===== src/rtl/exec_unit_pkg.sv =====
// rtl/exec_unit_pkg.sv - op codes, FSM state type and helpers shared by the execute unit
package exec_unit_pkg;

    localparam int OP_W = 4;

    localparam logic [OP_W-1:0] OP_ADD   = 4'd0;
    localparam logic [OP_W-1:0] OP_SUB   = 4'd1;
    localparam logic [OP_W-1:0] OP_AND   = 4'd2;
    localparam logic [OP_W-1:0] OP_OR    = 4'd3;
    localparam logic [OP_W-1:0] OP_XOR   = 4'd4;
    localparam logic [OP_W-1:0] OP_NOR   = 4'd5;
    localparam logic [OP_W-1:0] OP_SLT   = 4'd6;
    localparam logic [OP_W-1:0] OP_SLTU  = 4'd7;
    localparam logic [OP_W-1:0] OP_SLL   = 4'd8;
    localparam logic [OP_W-1:0] OP_SRL   = 4'd9;
    localparam logic [OP_W-1:0] OP_SRA   = 4'd10;
    localparam logic [OP_W-1:0] OP_PASSA = 4'd11;
    localparam logic [OP_W-1:0] OP_BEQ   = 4'd12;
    localparam logic [OP_W-1:0] OP_BNE   = 4'd13;
    localparam logic [OP_W-1:0] OP_BGT   = 4'd14;
    localparam logic [OP_W-1:0] OP_BLE   = 4'd15;

    typedef enum logic {
        ST_IDLE  = 1'b0,
        ST_SHIFT = 1'b1
    } state_e;

    function automatic logic is_shift_op(input logic [OP_W-1:0] op);
        return (op == OP_SLL) || (op == OP_SRL) || (op == OP_SRA);
    endfunction

endpackage


===== src/rtl/exec_unit_mc_shift_iter.sv =====
// rtl/exec_unit_mc_shift_iter.sv - iterative shifter, up to SHIFT_STEP bits per step
//
// Ports:
//   clk, reset      clock, synchronous active-high reset
//   load_i          capture value_i/amount_i and the direction/mode bits
//   dir_right_i     1 = shift right, 0 = shift left
//   arith_i         1 = arithmetic right shift (sign fill)
//   value_i         value to be shifted
//   amount_i        total shift amount
//   step_i          perform one step of min(SHIFT_STEP, remaining) bits
//   last_o          the current step exhausts the remaining count
//   value_o         shift register value after the current step
module shift_iter
    import exec_unit_pkg::*;
#(
    parameter int WIDTH      = 32,
    parameter int SHAMT_W    = $clog2(WIDTH),
    parameter int SHIFT_STEP = 1
) (
    input  logic               clk,
    input  logic               reset,
    input  logic               load_i,
    input  logic               dir_right_i,
    input  logic               arith_i,
    input  logic [WIDTH-1:0]   value_i,
    input  logic [SHAMT_W-1:0] amount_i,
    input  logic               step_i,
    output logic               last_o,
    output logic [WIDTH-1:0]   value_o
);

    localparam logic [SHAMT_W-1:0] STEP = SHAMT_W'(SHIFT_STEP);

    logic [WIDTH-1:0]   sreg_q, sreg_d;
    logic [SHAMT_W-1:0] cnt_q, cnt_d;
    logic               dir_right_q, dir_right_d;
    logic               arith_q, arith_d;
    logic [SHAMT_W-1:0] step_amt;
    logic [WIDTH-1:0]   shifted;

    // The final step may be shorter than SHIFT_STEP.
    assign step_amt = (cnt_q < STEP) ? cnt_q : STEP;
    assign last_o   = (cnt_q <= STEP);

    // Arithmetic right shift of the partially shifted register keeps the
    // original sign bit, since the MSB is never overwritten on the way.
    always_comb begin
        shifted = sreg_q;
        if (!dir_right_q) begin
            shifted = sreg_q << step_amt;
        end else if (arith_q) begin
            shifted = $unsigned($signed(sreg_q) >>> step_amt);
        end else begin
            shifted = sreg_q >> step_amt;
        end
    end

    assign value_o = shifted;

    always_comb begin
        sreg_d      = sreg_q;
        cnt_d       = cnt_q;
        dir_right_d = dir_right_q;
        arith_d     = arith_q;
        if (load_i) begin
            sreg_d      = value_i;
            cnt_d       = amount_i;
            dir_right_d = dir_right_i;
            arith_d     = arith_i;
        end else if (step_i) begin
            sreg_d = shifted;
            cnt_d  = cnt_q - step_amt;
        end
    end

    always_ff @(posedge clk) begin
        if (reset) begin
            sreg_q      <= '0;
            cnt_q       <= '0;
            dir_right_q <= 1'b0;
            arith_q     <= 1'b0;
        end else begin
            sreg_q      <= sreg_d;
            cnt_q       <= cnt_d;
            dir_right_q <= dir_right_d;
            arith_q     <= arith_d;
        end
    end

endmodule


===== src/rtl/exec_unit_mc.sv =====
// rtl/exec_unit_mc.sv - multicycle execute unit: ALU, compare, branch and iterative shifter
//
// Ports:
//   clk, reset      clock, synchronous active-high reset
//   start           request, sampled only in IDLE
//   op              operation code (exec_unit_pkg OP_*)
//   src_a, src_b    operands; src_b is also the shifted value
//   shamt           immediate shift amount
//   shift_var       1 = shift amount taken from src_b[SHAMT_W-1:0]
//   busy            high while a shift is iterating
//   done            one-cycle completion pulse
//   result, zero    registered result and result==0
//   overflow        signed overflow for ADD/SUB
//   branch_taken    branch condition for branch ops
module exec_unit_mc
    import exec_unit_pkg::*;
#(
    parameter int WIDTH      = 32,
    parameter int SHAMT_W    = $clog2(WIDTH),
    parameter int SHIFT_STEP = 1
) (
    input  logic               clk,
    input  logic               reset,
    input  logic               start,
    input  logic [3:0]         op,
    input  logic [WIDTH-1:0]   src_a,
    input  logic [WIDTH-1:0]   src_b,
    input  logic [SHAMT_W-1:0] shamt,
    input  logic               shift_var,
    output logic               busy,
    output logic               done,
    output logic [WIDTH-1:0]   result,
    output logic               zero,
    output logic               overflow,
    output logic               branch_taken
);

    state_e           state_q, state_d;
    logic             done_q, done_d;
    logic [WIDTH-1:0] result_q, result_d;
    logic             zero_q, zero_d;
    logic             ovf_q, ovf_d;
    logic             br_q, br_d;

    logic [WIDTH-1:0]   sum, diff;
    logic               add_ovf, sub_ovf;
    logic               lt_s, lt_u, eq;
    logic [SHAMT_W-1:0] amount;
    logic [WIDTH-1:0]   alu_res;
    logic               alu_ovf, alu_br;

    logic             sh_load, sh_step, sh_last;
    logic [WIDTH-1:0] sh_val;

    assign sum  = src_a + src_b;
    assign diff = src_a - src_b;

    // Overflow when both addends share a sign that the sum does not; for
    // subtraction the operands must differ in sign.
    assign add_ovf = (src_a[WIDTH-1] == src_b[WIDTH-1]) && (sum[WIDTH-1]  != src_a[WIDTH-1]);
    assign sub_ovf = (src_a[WIDTH-1] != src_b[WIDTH-1]) && (diff[WIDTH-1] != src_a[WIDTH-1]);

    assign lt_s = $signed(src_a) < $signed(src_b);
    assign lt_u = src_a < src_b;
    assign eq   = (src_a == src_b);

    assign amount = shift_var ? src_b[SHAMT_W-1:0] : shamt;

    always_comb begin
        alu_res = '0;
        alu_ovf = 1'b0;
        alu_br  = 1'b0;
        case (op)
            OP_ADD:   begin alu_res = sum;  alu_ovf = add_ovf; end
            OP_SUB:   begin alu_res = diff; alu_ovf = sub_ovf; end
            OP_AND:   alu_res = src_a & src_b;
            OP_OR:    alu_res = src_a | src_b;
            OP_XOR:   alu_res = src_a ^ src_b;
            OP_NOR:   alu_res = ~(src_a | src_b);
            OP_SLT:   alu_res = {{(WIDTH-1){1'b0}}, lt_s};
            OP_SLTU:  alu_res = {{(WIDTH-1){1'b0}}, lt_u};
            // Only reached for a zero shift amount; non-zero shifts iterate.
            OP_SLL, OP_SRL, OP_SRA: alu_res = src_b;
            OP_PASSA: alu_res = src_a;
            OP_BEQ:   begin alu_res = diff; alu_br = eq; end
            OP_BNE:   begin alu_res = diff; alu_br = !eq; end
            OP_BGT:   begin alu_res = diff; alu_br = !lt_s && !eq; end
            OP_BLE:   begin alu_res = diff; alu_br = lt_s || eq; end
            default:  alu_res = '0;
        endcase
    end

    shift_iter #(
        .WIDTH      (WIDTH),
        .SHAMT_W    (SHAMT_W),
        .SHIFT_STEP (SHIFT_STEP)
    ) u_shift_iter (
        .clk         (clk),
        .reset       (reset),
        .load_i      (sh_load),
        .dir_right_i (op != OP_SLL),
        .arith_i     (op == OP_SRA),
        .value_i     (src_b),
        .amount_i    (amount),
        .step_i      (sh_step),
        .last_o      (sh_last),
        .value_o     (sh_val)
    );

    always_comb begin
        state_d  = state_q;
        done_d   = 1'b0;
        result_d = result_q;
        zero_d   = zero_q;
        ovf_d    = ovf_q;
        br_d     = br_q;
        sh_load  = 1'b0;
        sh_step  = 1'b0;
        case (state_q)
            ST_IDLE: begin
                if (start) begin
                    if (is_shift_op(op) && (amount != '0)) begin
                        sh_load = 1'b1;
                        state_d = ST_SHIFT;
                    end else begin
                        done_d   = 1'b1;
                        result_d = alu_res;
                        zero_d   = (alu_res == '0);
                        ovf_d    = alu_ovf;
                        br_d     = alu_br;
                    end
                end
            end
            ST_SHIFT: begin
                sh_step = 1'b1;
                if (sh_last) begin
                    state_d  = ST_IDLE;
                    done_d   = 1'b1;
                    result_d = sh_val;
                    zero_d   = (sh_val == '0);
                    ovf_d    = 1'b0;
                    br_d     = 1'b0;
                end
            end
        endcase
    end

    always_ff @(posedge clk) begin
        if (reset) begin
            state_q  <= ST_IDLE;
            done_q   <= 1'b0;
            result_q <= '0;
            zero_q   <= 1'b0;
            ovf_q    <= 1'b0;
            br_q     <= 1'b0;
        end else begin
            state_q  <= state_d;
            done_q   <= done_d;
            result_q <= result_d;
            zero_q   <= zero_d;
            ovf_q    <= ovf_d;
            br_q     <= br_d;
        end
    end

    assign busy         = (state_q == ST_SHIFT);
    assign done         = done_q;
    assign result       = result_q;
    assign zero         = zero_q;
    assign overflow     = ovf_q;
    assign branch_taken = br_q;

endmodule


===== config.mk =====
export PLATFORM = asap7
export DESIGN_NAME = exec_unit_mc
export DESIGN_NICKNAME = d
export VERILOG_FILES = /design/src/rtl/exec_unit_pkg.sv /design/src/rtl/exec_unit_mc_shift_iter.sv /design/src/rtl/exec_unit_mc.sv
export SDC_FILE = /design/constraint.sdc
export NUM_CORES = 1
export LEC_CHECK = 0
export BUFFER_PORTS_ARGS = -buffer_cell BUFx4_ASAP7_75t_R
export CORE_ASPECT_RATIO = 1.2
export CORE_MARGIN = 1
export CORE_UTILIZATION = 35
export CORNER = TC
export DETAILED_ROUTE_END_ITERATION = 8
export GPL_TIMING_DRIVEN = 1
export PLACE_DENSITY = 0.59
export RECOVER_POWER = 25
export SLEW_MARGIN = 5
export SYNTH_ARGS = -nofsm -noshare
export SYNTH_HDL_FRONTEND = slang
export SYNTH_SLANG_ARGS = --single-unit

===== constraint.sdc =====
# times in ps, capacitances in fF
create_clock -name clk -period 1030 [get_ports clk]
set_input_delay 206 -clock clk [delete_from_list [all_inputs] [get_ports clk]]
set_output_delay 206 -clock clk [all_outputs]
set_load 1 [all_outputs]

==> metrics.md, run 1 <==
| Metric | Value |
|---|---|
| Tcrit/Tclk final | 71.4% |
| GR Util All Layers | 11.0% |
| Post-synth cell types | 57 |
| Slew margin rel. | 34.2% |
| Critical Path Fanout Max | 44 |
| Slew Viols, Final | 0 |
| First-pass GRT wire length | 8500 µm |
| Worst endpoint required time | 1072 ps |
| Clk buf depth | 2 |
| Hold Path Class | reg -> reg |
| Setup TNS | 0 ps |
| Via count | 16.5k |
| Synth warnings | 1 |
| Sequential Area | 22.2 µm² |
| Die Area | 620 µm² |
| Mapped Cells | 1651 |
| P&R area growth vs syn | 4.56% |
| Fraction of layout cells with a size suffix above 1 | 41.1% |
| # setup viols final | 0 |
| Post-CTS Setup Repair Bufs | 0 |
| Drt via density | 9.06 |
| Commonest non-fill, non-tap cell in the layout | AO21x1 |
| Vias in the first global route | 14.0k |
| CTS buffer count | 9 |
| Largest area contributor in the netlist | DFFHQNx1 |
| Worst setup SP type | primary input |
| Sink Count | 76 |
| Pwr/cell area | 2190 nW/µm² |
| Post-Syn Area per Cell | 0.111 µm² |
| Nets | 1716 |
| Comb pwr share | 55.4% |
| Worst-Margin Slew | 211 ps |
| Mapped Nets | 1731 |
| Switching part of the total | 38.7% |
| Core area | 518 µm² |
| Worst vdd rail ir drop | 0.00111 V |
| RSZ-0062 raised after global routing | false |
| Die Y-Extent | 27.1 µm |
| Largest family of logic cells by synthesized area | compound AO/OA/AOI/OAI gates |
| Antenna Violating Nets Remaining | 0 |
| Status | completed |
| Ys flop type | DFFHQNx1 |
| Synth area leaders | DFFHQNx1 (12%), AO21x1 (9.0%), AND2x2 (7.1%), NAND2x1 (5.6%), OA211x2 (5.3%) |
| Pin count of the biggest net entering global routing | 62 |
| Async set-reset flop share out of synthesis | 0% |
| M4 routed wirelength | 627 µm |
| H-Tree Depth | 3 |
| Final Hold Viols | 0 |
| Switch Pwr | 163 µW |
| Simple-Gate Fraction of Synth Area | 25.3% |
| Sequential area share after synthesis | 12.1% |
| Initial DRC Count | 383 |
| IO Count | 114 |
| Reg clk slew, reported paths | 16 ps |
| Crit path DAT | 777 ps |
| Xor/xnor share of the synthesized area | 6.01% |
| Starting Density | 35.5% |
| Pint | 258 µW |
| Clock Latency Late Sink | 57 ps |
| WL M3 | 2940 µm |
| Synth Cell Area | 184 µm² |
| Post-route DRC violation count | 0 |
| Leakage power | 0.158 µW |
| Grt ovf | 0 |
| Clock skew | 3.82 ps |
| Avg WL per Cell | 3.24 µm |
| WL final | 5910 µm |
| Max Fclk | 1360 MHz |
| CTS tree | built |
| #FFs+latches synth | 76 |
| CP Class | in -> reg |
| Max Cap Viol | 0 |
| FP Rows | 92 |
| Fin crit period | 735 ps |
| Share of total power in sequential cells | 24.3% |
| Most frequent cells in the layout | AO21x1 (189), INVx1 (156), AND2x2 (148), NAND2x1 (117), BUFx4 (113) |
| Number of fill cells | 2605 |
| Compound-Gate Fraction of Synth Area | 42.1% |
| Post-synth top area share | 12.1% |
| Multi-input gate area | 142 µm² |
| Drt pass-1 iters | 4 |
| Final GP Congestion | 0.628 |
| Power Total | 421 µW |
| Die Span X | 22.9 µm |
| DRT M2 WL | 2210 µm |
| Hold buffer count at cts | 0 |
| Critical Path End Type | flop |
| CTS resizes | 0 |
| Root buffer cell | BUFx8 |
| DP HPWL | 4550 µm |
| Number of diodes | 0 |
| Adder-cell share of the synthesized area | 3.92% |
| Number of port buffers | 113 |
| Clk pwr share | 20.3% |
synthesized netlist by cell type (30+ instances only):
library cell  count
AO21x1          189
INVx1           157
AND2x2          148
BUFx2           123
NAND2x1         117
OA211x2          84
NOR2x1           81
OA21x2           80
DFFHQNx1         76
AO32x1           59
MAJx2            49
AND3x1           45
XOR2x2           33
AO221x1          32
OAI21x1          32
AOI21x1          30
OR2x2            30
worst max-delay path: stages:
cell	delay, ps
BUFx4	45
INVx3	59
AND2x2	51
AND2x2	74
AO32x1	58
OR4x1	43
OR4x2	48
NOR3x1	18
AND5x2	44
AND5x2	40
AND5x2	42
NAND2x2	11
NAND2x2	11
layer usage:
metal  global-route usage (%)  vias up  part of all wire, %
M2                       25.5     9253                   37
M6                          0        0                    0
M3                       23.0     1204                   50
M5                       1.92        0                  2.4
M7                          0        -                    0
M4                       2.60      116                   11
M1                          -     5961                    -
layout make-up:
cell class | count | area share (%)
flip-flops and latches | 76 | 11.6
multi-input cells | 1266 | 74.0
repair buffers | 124 | 6.57
clock buffers | 15 | 1.42
clock inverters | 1 | 0.0380
well taps | 184 | 2.80
inverters | 159 | 3.65
metrics by stage:
stage	hold WS (ps)	instance area, µm²	instances	utilization [%]	worst slack [ps]
2_1_floorplan	56.3	184	1651	-	275
3_3_place_gp	58.5	189	1808	36.5	245
3_5_place_dp	59.5	189	1809	36.5	240
4_1_cts	59.8	192	1825	37.1	304
5_1_grt	61.8	192	1825	37.1	287
6_report	59.2	192	1825	37.1	295
flip-flops by register name (all words and copies together), names as in the netlist:
signal / cells
overflow: 1
u_shift_iter.sreg_q: 32
busy: 1
done: 1
u_shift_iter.dir_right_q: 1
u_shift_iter.cnt_q: 5
result: 32
branch_taken: 1
u_shift_iter.arith_q: 1
zero: 1
cell families (layout without fill, tap and decap cells):
logic type | count (synthesis) | in the layout
AOI/OAI and AO/OA | 642 | 642
and+or+nand+nor | 503 | 503
buffers and inverters | 309 | 299
DFF | 76 | 76
xor gates and xnor gates | 68 | 68
adders and majority gates | 53 | 53
power by group through the flow:
| stage | combinational [µW] | clock (µW) | sequential (µW) |
|---|---|---|---|
| 3_3_place_gp | 230 | 0 | 105 |
| 6_report | 233 | 85.3 | 102 |
| 5_1_grt | 241 | 88.7 | 102 |
| 4_1_cts | 231 | 85.9 | 102 |
| 2_1_floorplan | 192 | 0 | 104 |
| 3_5_place_dp | 231 | 0 | 105 |
final timing paths:
| check | depth (start not counted) | start | to | slack (ps) |
|---|---|---|---|---|
| max reg2reg | 11 | u_shift_iter.dir_right_q | zero | 384 |
| max | 13 | op[3] | zero | 295 |
| min reg2reg | 1 | result[23] | result[23] | 59 |
| min | 1 | result[23] | result[23] | 59 |
Note: power is estimated with default switching activity, not from simulation.
==> run 2, diff against run 1 <==
--- a/config.mk
+++ b/config.mk
@@ -5,6 +5,7 @@
 export SDC_FILE = /design/constraint.sdc
 export NUM_CORES = 1
 export LEC_CHECK = 0
+export ABC_AREA = 1
 export BUFFER_PORTS_ARGS = -buffer_cell BUFx4_ASAP7_75t_R
 export CORE_ASPECT_RATIO = 1.2
 export CORE_MARGIN = 1
@@ -12,7 +13,7 @@
 export CORNER = TC
 export DETAILED_ROUTE_END_ITERATION = 8
 export GPL_TIMING_DRIVEN = 1
-export PLACE_DENSITY = 0.59
+export PLACE_DENSITY = 0.61
 export RECOVER_POWER = 25
 export SLEW_MARGIN = 5
 export SYNTH_ARGS = -nofsm -noshare
==> constraint.sdc (replaced) <==
# times in ps, capacitances in fF
create_clock -name clk -period 614 [get_ports clk]
set_input_delay 122.8 -clock clk [delete_from_list [all_inputs] [get_ports clk]]
set_output_delay 122.8 -clock clk [all_outputs]
set_load 1 [all_outputs]
==> run 2 against run 1 <==
Against the previous run:
- clock skew fell by 0.38 ps
- hold slack better by 0.48 ps
- combinational power up 68%
- sequential share of layout area decreased by 0.64 points
- sequential power grew 66%
- setup slack worse by 220 ps
- die area down 0.75%
- critical path type unchanged
==> metrics.md, run 2 <==
| Metric | Value |
|---|---|
| Via count | 16.4k |
| Die Area | 616 µm² |
| Number of port buffers | 113 |
| Antenna Violating Nets Remaining | 0 |
| Most frequent cells after synthesis | NOR2x1 (287), INVx1 (266), NAND2x1 (181), AO21x1 (137), AND2x2 (128) |
| DRT M2 WL | 1990 µm |
| Worst vdd rail ir drop | 0.00178 V |
| Core area | 516 µm² |
| Fraction of layout cells with a size suffix above 1 | 26.9% |
| #FFs+latches synth | 76 |
| Synth Cell Area | 182 µm² |
| Reg clk slew, reported paths | 18 ps |
| Clk buf depth | 2 |
| FF-to-FF path depth | 12 |
| FP Rows | 92 |
| Number of diodes | 0 |
| IO Count | 114 |
| WL M3 | 3070 µm |
| Pin count of the biggest net entering global routing | 38 |
| CTS buffer count | 9 |
| Slew margin rel. | 45.1% |
| CTS resizes | 0 |
| Hold buffer count at cts | 0 |
| Ys flop type | DFFHQNx1 |
| P&R area growth vs syn | 11.6% |
| Synth area leaders | NOR2x1 (14%), DFFHQNx1 (12%), NAND2x1 (8.7%), AOI21x1 (7.9%), OAI21x1 (7.5%) |
| Worst setup SP type | primary input |
| Initial DRC Count | 403 |
| Post-synth top area share | 13.8% |
| Final core occ | 39.3% |
| Nets | 2003 |
| Vias in the first global route | 14.4k |
| Final GP Congestion | 0.653 |
| M4 routed wirelength | 678 µm |
| Status | completed |
| Final worst slack | 75.5 ps |
| Post-synth cell types | 42 |
| Reg2reg start | u_shift_iter.cnt_q[1] |
| Worst-Margin Slew | 176 ps |
| Crit path DAT | 582 ps |
| RSZ-0062 raised after global routing | false |
| Grt ovf | 0 |
| Synth warnings | 1 |
| Hold EP | result[25] |
| Hold Startpoint | result[25] |
| Mapped Nets | 1874 |
| Post-Syn Area per Cell | 0.101 µm² |
| Number of fill cells | 2755 |
| FF-to-FF End | zero |
| Flop-to-flop setup slack | 177 ps |
| Drt via density | 7.75 |
| Power Total | 722 µW |
| Die Y-Extent | 27.0 µm |
| Clock Latency Late Sink | 56 ps |
| Post-route DRC violation count | 0 |
| Crit path launch | src_a[1] |
| Worst endpoint required time | 657 ps |
| # setup viols final | 0 |
| CTS tree | built |
| Drt pass-1 iters | 4 |
| Pwr/cell area | 3550 nW/µm² |
| Tcrit/Tclk final | 87.7% |
| First-pass GRT wire length | 8600 µm |
| Most common cell in the synthesized netlist | NOR2x1 |
| Leakage power | 0.171 µW |
| Commonest non-fill, non-tap cell in the layout | NOR2x1 |
| Starting Density | 35.3% |
| Max Fclk | 1860 MHz |
| Final Hold Viols | 0 |
| Root buffer cell | BUFx8 |
| Mapped Cells | 1794 |
| Hold Path Class | reg -> reg |
| Dpl ws | 15.1 ps |
| Die Span X | 22.8 µm |
| Avg WL per Cell | 2.83 µm |
| Setup TNS | 0 ps |
| Most frequent cells in the layout | NOR2x1 (287), INVx1 (266), NAND2x1 (181), AO21x1 (137), AND2x2 (128) |
| Async set-reset flop share out of synthesis | 0% |
| Post-CTS Setup Repair Bufs | 0 |
| Fin crit period | 538 ps |
| CP Class | in -> reg |
| GR Util All Layers | 11.4% |
| H-Tree Depth | 3 |
| Sink Count | 76 |
| Largest area contributor in the netlist | NOR2x1 |
| Critical Path End Type | flop |
| Multi-input gate area | 141 µm² |
| DP HPWL | 4980 µm |
| WL final | 5980 µm |
| Hold depth | 1 |
| Slew Viols, Final | 0 |
| Max Cap Viol | 0 |
| Clock skew | 3.44 ps |
| Sequential Area | 22.2 µm² |
| Critical Path Fanout Max | 7 |
| Sequential area share after synthesis | 12.2% |
[run 2: cell count changes in the layout (fill, tap and decap cells not counted), sizes merged, moves of 66 or more]
cell / before / now
OAI21: 32 / 117
INV: 160 / 288
BUF: 139 / 210
NOR2: 81 / 292
AOI21: 30 / 124
NAND2: 119 / 185
[run 2: power breakdown]
part | internal (µW) | switching [µW]
Sequential | 163 | 6.62
Combinational | 155 | 236
Clock | 99.2 | 62.6
Total | 417 | 305
[run 2: how the worst max path moves through the flow]
stage               endpoint  slack [ps]  cells after the start
floorplan               zero          27                     23
global placement        zero          17                     22
detailed placement      zero          15                     22
CTS                     zero          81                     22
global route            zero          59                     23
finish                  zero          76                     22
[run 2: layout make-up]
| cell class | instances | share of cell area [%] |
|---|---|---|
| repair buffers | 197 | 9.32 |
| clock inverters | 3 | 0.165 |
| multi-input cells | 1354 | 69.3 |
| well taps | 184 | 2.64 |
| inverters | 285 | 6.28 |
| clock buffers | 13 | 1.41 |
| flip-flops and latches | 76 | 10.9 |
[run 2: logic make-up after synthesis]
kind of cell	count (synthesis)	synth area share, %
and+or+nand+nor	732	37.0
AOI/OAI and AO/OA	569	35.7
buffers and inverters	364	10.5
DFF	76	12.2
xor gates and xnor gates	40	3.55
adders and majority gates	13	1.06
[run 2: critical path, cell delays in order]
cell     delay [ps]
BUFx4            29
AND2x2           31
OAI21x1          16
AOI21x1          34
NAND2x2          21
AOI21x1          23
OAI21x1          14
NAND2x1          23
AOI21x1          20
OA21x2           33
FAx1             34
NOR2x1           20
AO221x1          34
NOR2x1           15
OAI21x1          13
NAND2x1          18
NAND2x1          14
NOR3x1           15
NAND3x1          12
NOR2x1           12
NAND2x1          10
AOI21x1          12
[run 2: routing by layer]
metal | share of wire, % | GRT usage, %
M5 | 4.0 | 3.17
M2 | 33 | 24.7
M3 | 51 | 24.9
M6 | 0.050 | 0
M4 | 11 | 2.27
M7 | 0 | 0
[run 2: metrics by stage]
step / std cells / cell area (µm²) / hold WS, ps
3_5_place_dp: 2096 / 200 / 59.0
2_1_floorplan: 1794 / 182 / 56.6
4_1_cts: 2112 / 203 / 59.6
5_1_grt: 2112 / 203 / 61.0
3_3_place_gp: 2096 / 200 / 59.1
6_report: 2112 / 203 / 59.7
==> run 3, diff against run 2 <==
--- a/config.mk
+++ b/config.mk
@@ -5,7 +5,6 @@
 export SDC_FILE = /design/constraint.sdc
 export NUM_CORES = 1
 export LEC_CHECK = 0
-export ABC_AREA = 1
 export BUFFER_PORTS_ARGS = -buffer_cell BUFx4_ASAP7_75t_R
 export CORE_ASPECT_RATIO = 1.2
 export CORE_MARGIN = 1
==> run 3 against run 2 <==
Against the previous run:
- first-iteration DRC count grew 36%
- final area increased by 1.8%
- clock power is 26% lower
- setup slack worse by 49 ps
- critical path type unchanged
- highest routed layer is now M5
==> metrics.md, run 3 (same netlist as run 1, synthesis figures left out) <==
| Metric | Value |
|---|---|
| Avg WL per Cell | 2.98 µm |
| WL M3 | 3000 µm |
| # setup viols final | 0 |
| Number of diodes | 0 |
| First-pass GRT wire length | 8650 µm |
| Sequential Area | 22.2 µm² |
| Die Span X | 22.9 µm |
| Post-route DRC violation count | 0 |
| Power Total | 716 µW |
| CTS resizes | 0 |
| Crit path DAT | 630 ps |
| Core area | 518 µm² |
| Clock Latency Late Sink | 55 ps |
| Sink Count | 76 |
| Clock skew | 3.44 ps |
| Clk buf depth | 2 |
| Switch Pwr | 277 µW |
| Setup TNS | 0 ps |
| Fin crit period | 588 ps |
| Initial DRC Count | 548 |
| Most frequent CP cell | AND5x2 |
| Leakage power | 0.177 µW |
| Worst-Margin Slew | 195 ps |
| CP Class | in -> reg |
| Comb pwr share | 59.4% |
| Die Area | 620 µm² |
| Die Y-Extent | 27.1 µm |
| Number of port buffers | 113 |
| Slew margin rel. | 39.0% |
| Status | completed |
| Hold Path Class | reg -> reg |
| Worst setup SP type | primary input |
| P&R area growth vs syn | 12.6% |
| Via count | 17.1k |
| Post-CTS Setup Repair Bufs | 0 |
| FP Rows | 92 |
| Worst Path Buf+Inv | 2 |
| Fraction of layout cells with a size suffix above 1 | 46.7% |
| Critical-path top delay cell | AND4x1 |
| CTS buffer count | 9 |
| Drt pass-1 iters | 4 |
| Hold buffer count at cts | 0 |
| Final GP Congestion | 0.621 |
| Tcrit/Tclk final | 95.8% |
| Max Fclk | 1700 MHz |
| Nets | 1883 |
| IO Count | 114 |
| Worst endpoint required time | 656 ps |
| RSZ-0062 raised after global routing | false |
| Critical Path Fanout Max | 4 |
| Pint | 438 µW |
| H-Tree Depth | 3 |
| Commonest non-fill, non-tap cell in the layout | AO21x1 |
| WL final | 5940 µm |
| Starting Density | 35.5% |
| Multi-input gate area | 142 µm² |
| Switching part of the total | 38.7% |
| Pin count of the biggest net entering global routing | 63 |
| Number of fill cells | 2666 |
| CTS tree | built |
| Final Hold Viols | 0 |
| Critical-path cell list | BUFx4 -> XNOR2x2 -> AND4x1 -> AND3x4 -> NAND3x1 -> OA211x2 -> OA21x2 -> OAI21x1 -> AO21x1 -> INVx1 -> FAx1 -> OAI21x1 -> AO221x1 -> AO221x1 -> AOI22x1 -> AND5x2 -> AND5x2 -> AND5x2 -> NAND2x2 -> NAND2x2 |
| Reg clk slew, reported paths | 15 ps |
| DP HPWL | 4760 µm |
| Slew Viols, Final | 0 |
| Most frequent cells in the layout | AO21x1 (189), BUFx3 (168), INVx1 (156), AND2x2 (147), NAND2x1 (117) |
| Vias in the first global route | 14.7k |
| Drt via density | 8.59 |
| Share of total power in sequential cells | 23.8% |
| Worst path top cell family by delay | simple AND/OR/NAND/NOR gates |
| GR Util All Layers | 11.1% |
| Pwr/cell area | 3460 nW/µm² |
| Max Cap Viol | 0 |
| Clk pwr share | 16.7% |
| Worst vdd rail ir drop | 0.00127 V |
| Critical Path End Type | flop |
| Crit path largest cell delay | 38 ps |
| Root buffer cell | BUFx8 |
| Antenna Violating Nets Remaining | 0 |
| Grt ovf | 0 |
| DRT M2 WL | 2110 µm |
| M4 routed wirelength | 676 µm |
## run 3: metal layers
metal	vias to the layer above	global-route usage [%]	share of wire [%]
M1	6301	-	-
M2	9323	25.2	35
M3	1350	23.8	51
M4	139	2.11	11
M5	0	2.18	2.6
M6	0	0	0
M7	-	0	0
## run 3: worst paths after layout
check / startpoint / end / slack, ps / depth (start not counted)
min: result[23] / result[23] / 59 / 1
min reg2reg: result[23] / result[23] / 59 / 1
max reg2reg: u_shift_iter.cnt_q[1] / zero / 131 / 10
max: src_a[16] / zero / 26 / 20
## run 3: area by class of cell
class                      count  share of cell area, %
multi-input combinational   1266                   68.8
timing repair buffer         291                   13.4
sequential                    76                   10.7
inverter                     159                   3.39
tap                          184                   2.60
clock buffer                  16                   1.11
## run 3: power by group through the flow
| stage | clock network, µW | registers (µW) | logic (µW) |
|---|---|---|---|
| 4_1_cts | 121 | 171 | 421 |
| 5_1_grt | 124 | 171 | 439 |
| 3_5_place_dp | 0 | 175 | 421 |
| 3_3_place_gp | 0 | 175 | 419 |
| 2_1_floorplan | 0 | 174 | 325 |
| 6_report | 120 | 170 | 425 |
## run 3: worst register-to-register path, stage delays in order (launching register included)
cell and delay, ps:
DFFHQNx1 67, AND4x1 42, NAND2x1 51, OA211x2 66, AO21x1 30, OR4x1 45
OR5x1 42, OR5x1 47, OR5x1 38, AO21x1 28, NAND2x2 15
## run 3: per-stage QoR
step	hold WS, ps	std cells	setup WS, ps	util, %	cell area (µm²)
floorplan	56.3	1651	-20.7	-	185
global placement	58.6	1976	-28.4	39.5	204
detailed placement	59.3	1976	-34.0	39.5	204
CTS	59.4	1992	30.2	39.9	207
global route	62.0	1992	16.4	39.9	207
finish	58.7	1992	26.0	39.9	207
